### src/rtl/stable_matching_pref_loader.sv
// Serial loader that packs receiver then sender preference entries into the flat frame
// consumed by the combinational stable-matching core, with a valid/ready frame handoff.
module stable_matching_pref_loader #(
  parameter int Ks = 4,
  parameter int Kr = Ks,
  parameter int S  = 4,
  parameter int R  = S,
  localparam int LOGS = (S > 1) ? $clog2(S) : 1,
  localparam int LOGR = (R > 1) ? $clog2(R) : 1,
  localparam int W    = (LOGS > LOGR) ? LOGS : LOGR,
  localparam int P    = R * Kr * LOGS + S * Ks * LOGR
) (
  input  logic         clk,
  input  logic         rst_n,
  input  logic         in_valid,
  output logic         in_ready,
  input  logic [W-1:0] in_data,
  output logic         frame_valid,
  input  logic         frame_ready,
  output logic [P-1:0] p_input,
  output logic         frame_err
);

  localparam int NB    = R * Kr;
  localparam int NA    = S * Ks;
  localparam int NMAX  = (NB > NA) ? NB : NA;
  localparam int CNTW  = $clog2(NMAX + 1);
  localparam int A_OFS = NB * LOGS;

  localparam logic [W:0]      S_LIM  = (W + 1)'(S);
  localparam logic [W:0]      R_LIM  = (W + 1)'(R);
  localparam logic [CNTW-1:0] LAST_B = CNTW'(NB - 1);
  localparam logic [CNTW-1:0] LAST_A = CNTW'(NA - 1);

  typedef enum logic [1:0] {LOAD_B, LOAD_A, FULL} state_t;

  state_t          state_q;
  logic [CNTW-1:0] cnt_q;
  logic [P-1:0]    p_input_q;
  logic            frame_valid_q;
  logic            frame_err_q;
  logic            frame_err_d;
  logic            accept;
  logic            beat_err;

  assign in_ready    = (state_q != FULL);
  assign accept      = in_valid & in_ready;
  assign p_input     = p_input_q;
  assign frame_valid = frame_valid_q;
  assign frame_err   = frame_err_q;

  // The first accepted beat of a frame drops the previous frame's error before adding its own.
  always_comb begin
    beat_err    = 1'b0;
    frame_err_d = frame_err_q;
    if (state_q == LOAD_B) begin
      beat_err = ({1'b0, in_data} >= S_LIM);
    end else if (state_q == LOAD_A) begin
      beat_err = ({1'b0, in_data} >= R_LIM);
    end
    if (accept) begin
      frame_err_d = ((state_q == LOAD_B && cnt_q == '0) ? 1'b0 : frame_err_q) | beat_err;
    end
  end

  always_ff @(posedge clk) begin
    if (!rst_n) begin
      state_q       <= LOAD_B;
      cnt_q         <= '0;
      p_input_q     <= '0;
      frame_valid_q <= 1'b0;
      frame_err_q   <= 1'b0;
    end else begin
      frame_err_q <= frame_err_d;
      case (state_q)
        LOAD_B: begin
          if (accept) begin
            p_input_q[int'(cnt_q) * LOGS +: LOGS] <= in_data[LOGS-1:0];
            if (cnt_q == LAST_B) begin
              cnt_q   <= '0;
              state_q <= LOAD_A;
            end else begin
              cnt_q <= cnt_q + 1'b1;
            end
          end
        end
        LOAD_A: begin
          if (accept) begin
            p_input_q[A_OFS + int'(cnt_q) * LOGR +: LOGR] <= in_data[LOGR-1:0];
            if (cnt_q == LAST_A) begin
              cnt_q         <= '0;
              state_q       <= FULL;
              frame_valid_q <= 1'b1;
            end else begin
              cnt_q <= cnt_q + 1'b1;
            end
          end
        end
        FULL: begin
          // Old frame bits are left in place; the next frame overwrites them beat by beat.
          if (frame_ready) begin
            state_q       <= LOAD_B;
            cnt_q         <= '0;
            frame_valid_q <= 1'b0;
          end
        end
        default: begin
          state_q       <= LOAD_B;
          cnt_q         <= '0;
          frame_valid_q <= 1'b0;
        end
      endcase
    end
  end

endmodule
### config.mk
export PLATFORM = ihp-sg13g2
export DESIGN_NAME = stable_matching_pref_loader
export DESIGN_NICKNAME = d
export VERILOG_FILES = /design/src/rtl/stable_matching_pref_loader.sv
export SDC_FILE = /design/constraint.sdc
export NUM_CORES = 1
export LEC_CHECK = 0
export BUFFER_PORTS_ARGS = -buffer_cell sg13g2_buf_2
export CORE_ASPECT_RATIO = 1.75
export CORE_UTILIZATION = 45
export DETAILED_ROUTE_END_ITERATION = 10
export GPL_ROUTABILITY_DRIVEN = 0
export PLACE_DENSITY = 0.68
export SYNTH_ARGS = -nofsm -noshare
export SYNTH_HDL_FRONTEND = slang
export SYNTH_SLANG_ARGS = --single-unit
### constraint.sdc
create_clock -name clk -period 1.4 [get_ports clk]
set_input_delay 0.28 -clock clk [delete_from_list [all_inputs] [get_ports clk]]
set_output_delay 0.28 -clock clk [all_outputs]
set_load 0.02 [all_outputs]
==> results.py <==
metrics = {
    "layout": {
        "multiInputGateArea_mm2": 0.002783,
        "n_antenna_cell": 0,
        "fillers": 790,
        "drive_gt1_share_pct": 17.31,
        "final_nets": 572,
        "syn2layout_area_growth_pct": 30.88,
        "ff_latch_area_mm2": 0.003527,
    },
    "timing": {
        "period_share_pct": 92.50,
        "setup_viol": 0,
        "rsz0062_at_grt": "no",
        "finalMaxSlewViolations": 0,
        "finClkSkew_ns": 0.01110,
        "tightest_slew_ns": 0.3558,
        "min_period_ns": 1.295,
        "slew_headroom_pct": 85.81,
        "drv_fanout": 1,
        "max_freq_mhz": 772.2,
        "hold_viol": 0,
        "tns_ns": 0,
    },
    "critical_path": {
        "cp-start-kind": "register",
        "critPathMaxFanout": 8,
        "r2r-end": "p_input[24]",
        "critical_path_class": "register to register",
        "crit_required_ns": 1.57,
        "worst_r2r_path_depth": 5,
        "rrSetupSlack_ns": 0.11,
        "end_kind": "register",
        "critical_path_arrival_ns": 1.47,
        "r2r-start": "cnt_q[2]",
    },
    "clock_tree": {
        "postCtsHoldBufs": 0,
        "tritoncts": "built",
        "clkTransAtPathRegs_ns": 0.03,
        "cts_inserted_buffers": 17,
        "cts_sinks": 72,
        "cts_buffer_depth": 2,
        "clock-root-buffer": "buf_8",
        "clkLatencyLatePin_ns": 0.30,
        "ctsHtreeMaxLevel": 4,
    },
    "routing": {
        "routed_wl_um": 13650,
        "wl_metal3_um": 4963,
        "drtIter0Drc": 125,
        "drtPass1Iterations": 4,
        "avgViaCountPerCell": 5.551,
        "wl_metal2_um": 8371,
        "via_count": 3175,
        "ant_nets": 0,
        "routed-wl-metal4_um": 315,
        "wl_per_cell_um": 23.86,
        "drcViolationCount": 0,
    },
    "power": {
        "power.leakage_nw": 406.3,
        "powerDensity_mw_per_mm2": 627.7,
        "ir_drop_mv": 9.972,
        "power.total_w": 0.005465,
    },
    "run": {
        "maxCapViolations": 0,
    },
    "hold_path": {
        "hp-class": "input port to register",
        "hold_depth": 3,
        "worstHoldStart": "in_data[1]",
        "min_to": "p_input[31]",
    },
    "floorplanning": {
        "pin_count": 73,
        "die_y_um": 195.8,
        "die_w_um": 126.9,
        "taps": 0,
        "dieArea_mm2": 0.02485,
        "fp.coreArea_mm2": 0.01448,
        "rows": 42,
        "start_util_pct": 45.94,
    },
    "synth": {
        "synthCells": 380,
        "ys_warn_count": 1,
        "synthSimpleGateAreaFrac_pct": 26.49,
        "synthMuxAreaShare_pct": 4.910,
        "ys_ff_latch": 72,
        "syn_avg_cell_area_um2": 17.50,
        "synth_cell_type_count": 31,
        "synth_comb_area_leader": "simple AND/OR/NAND/NOR gates",
        "synth-compound-area-share_pct": 7.774,
        "synth_xor_area_share_pct": 2.400,
        "seq_area_frac_synth_pct": 53.03,
        "netlist_area_mm2": 0.006652,
    },
    "global_routing": {
        "grt_pass1_wl_um": 21630,
        "grt_overflow_total": 0,
        "grt_max_degree": 17,
        "grt_pass1_vias": 3187,
        "grt_antenna_before_repair": 0,
        "grt_usage_pct": 8.013,
    },
    "run_status": {
        "violations": "fanout limit",
        "outcome": "complete, but fails checks",
    },
    "placed_design": {
        "io_buffer_count": 71,
        "hpwl_um": 10800,
    },
}
[synth_stat cells]
library cell  number  share of area [%]
or4_1              5                1.1
xor2_1             2               0.44
nor3_1            11                1.5
or3_1              6                1.1
a21oi_1           32                4.4
buf_8              4                1.4
xnor2_1            9                2.0
tiehi              1               0.11
nor4_1             9                1.5
and2_1            24                3.3
nor4_2             1               0.33
o21ai_1           25                3.4
nor2b_1            3               0.41
nand2b_1          32                4.4
tielo              1               0.11
nand3b_1           6                1.1
nand3_1           34                4.6
dfrbpq_1          72                 53
nor3_2             1               0.25
nand4_1            8                1.3
buf_1             19                2.1
nand2_1           27                2.9
buf_2              2               0.27
mux2_1            18                4.9
or2_1              6               0.82
nor2_1             8               0.87
and4_1             1               0.22
buf_4              5                1.1
and3_1             2               0.38
nand2_2            2               0.33
inv_1              4               0.33
[how the worst max path moves through the flow]
stage,from,end,cells after the start
after detailed placement,in_valid,p_input[24],6
after CTS,cnt_q[2],p_input[12],5
after global placement,in_valid,p_input[58],7
after floorplan,in_valid,p_input[52],6
after global routing,cnt_q[3],p_input[52],5
final,cnt_q[2],p_input[24],5
[layout by cell type, fill, tap and decap left out, drive strengths merged]
cell    instances
xor2            2
a21oi          32
nand4           8
nand2          29
and3            2
buf           143
xnor2           9
nor4           10
and2           24
or3             6
nor3           12
tielo           1
tiehi          72
nor2b           3
and4            1
mux2           18
or4             5
or2             6
dfrbpq         72
inv            12
nand3          34
nand2b         32
nor2            8
nand3b          6
o21ai          25
[stage by stage]
stage / setup slack, ns / cells / utilization, % / instance area (um^2) / hold slack [ns]
6_report: 0.1050 / 572 / 60.13 / 8705 / 0.2308
5_1_grt: 0.006533 / 572 / 60.13 / 8705 / 0.2106
4_1_cts: 0.07695 / 571 / 59.95 / 8680 / 0.2083
3_5_place_dp: 0.07302 / 546 / 54.47 / 7887 / 0.2812
3_3_place_gp: 0.1096 / 546 / 54.47 / 7887 / 0.2757
2_1_floorplan: 0.3295 / 451 / - / 7167 / 0.3278
[where the power goes]
group	switching [W]	internal [W]
combinational	0.000155	0.0000701
clock	0.000704	0.00172
sequential	0.00000951	0.00280
total	0.000868	0.00460
[per-layer routing]
| metal | share of wire [%] | vias up | global-route usage (%) |
|---|---|---|---|
| Metal3 | 36 | 59 | 10.62 |
| Metal5 | 0 | - | 0 |
| Metal2 | 61 | 1432 | 22.42 |
| Metal1 | - | 1684 | - |
| Metal4 | 2.3 | 0 | 0.2962 |
[final cells by class]
type / instances / area share, %
Sequential cell: 72 / 40.52
Multi-Input combinational cell: 272 / 31.97
Timing Repair Buffer: 126 / 12.07
Clock buffer: 17 / 8.608
Tie cell: 73 / 6.086
Clock inverter: 8 / 0.5002
Inverter: 4 / 0.2501
[state kept, by name (all words and copies together), names as in the netlist]
signal	cells
frame_valid	1
p_input	64
cnt_q	5
state_q	2
[worst max-delay path, stage by stage, from the launching register on]
cell and delay, ns:
dfrbpq_1 0.28, buf_1 0.19, inv_1 0.13, nor4_1 0.35, nand2b_1 0.15, a21oi_1 0.07
[cells by family after synthesis]
logic type             after synthesis
buffers and inverters               34
AND/OR/NAND/NOR                    186
multiplexers                        18
other                                2
AO/OA/AOI/OAI                       57
XOR/XNOR                            11
flip-flops                          72
[timing repair]
item,4_1_cts,5_1_grt
resized for setup,0,3
endpoints found under the setup margin,0,4
setup buffers,0,1
Note: power is estimated with default switching activity, not from simulation.
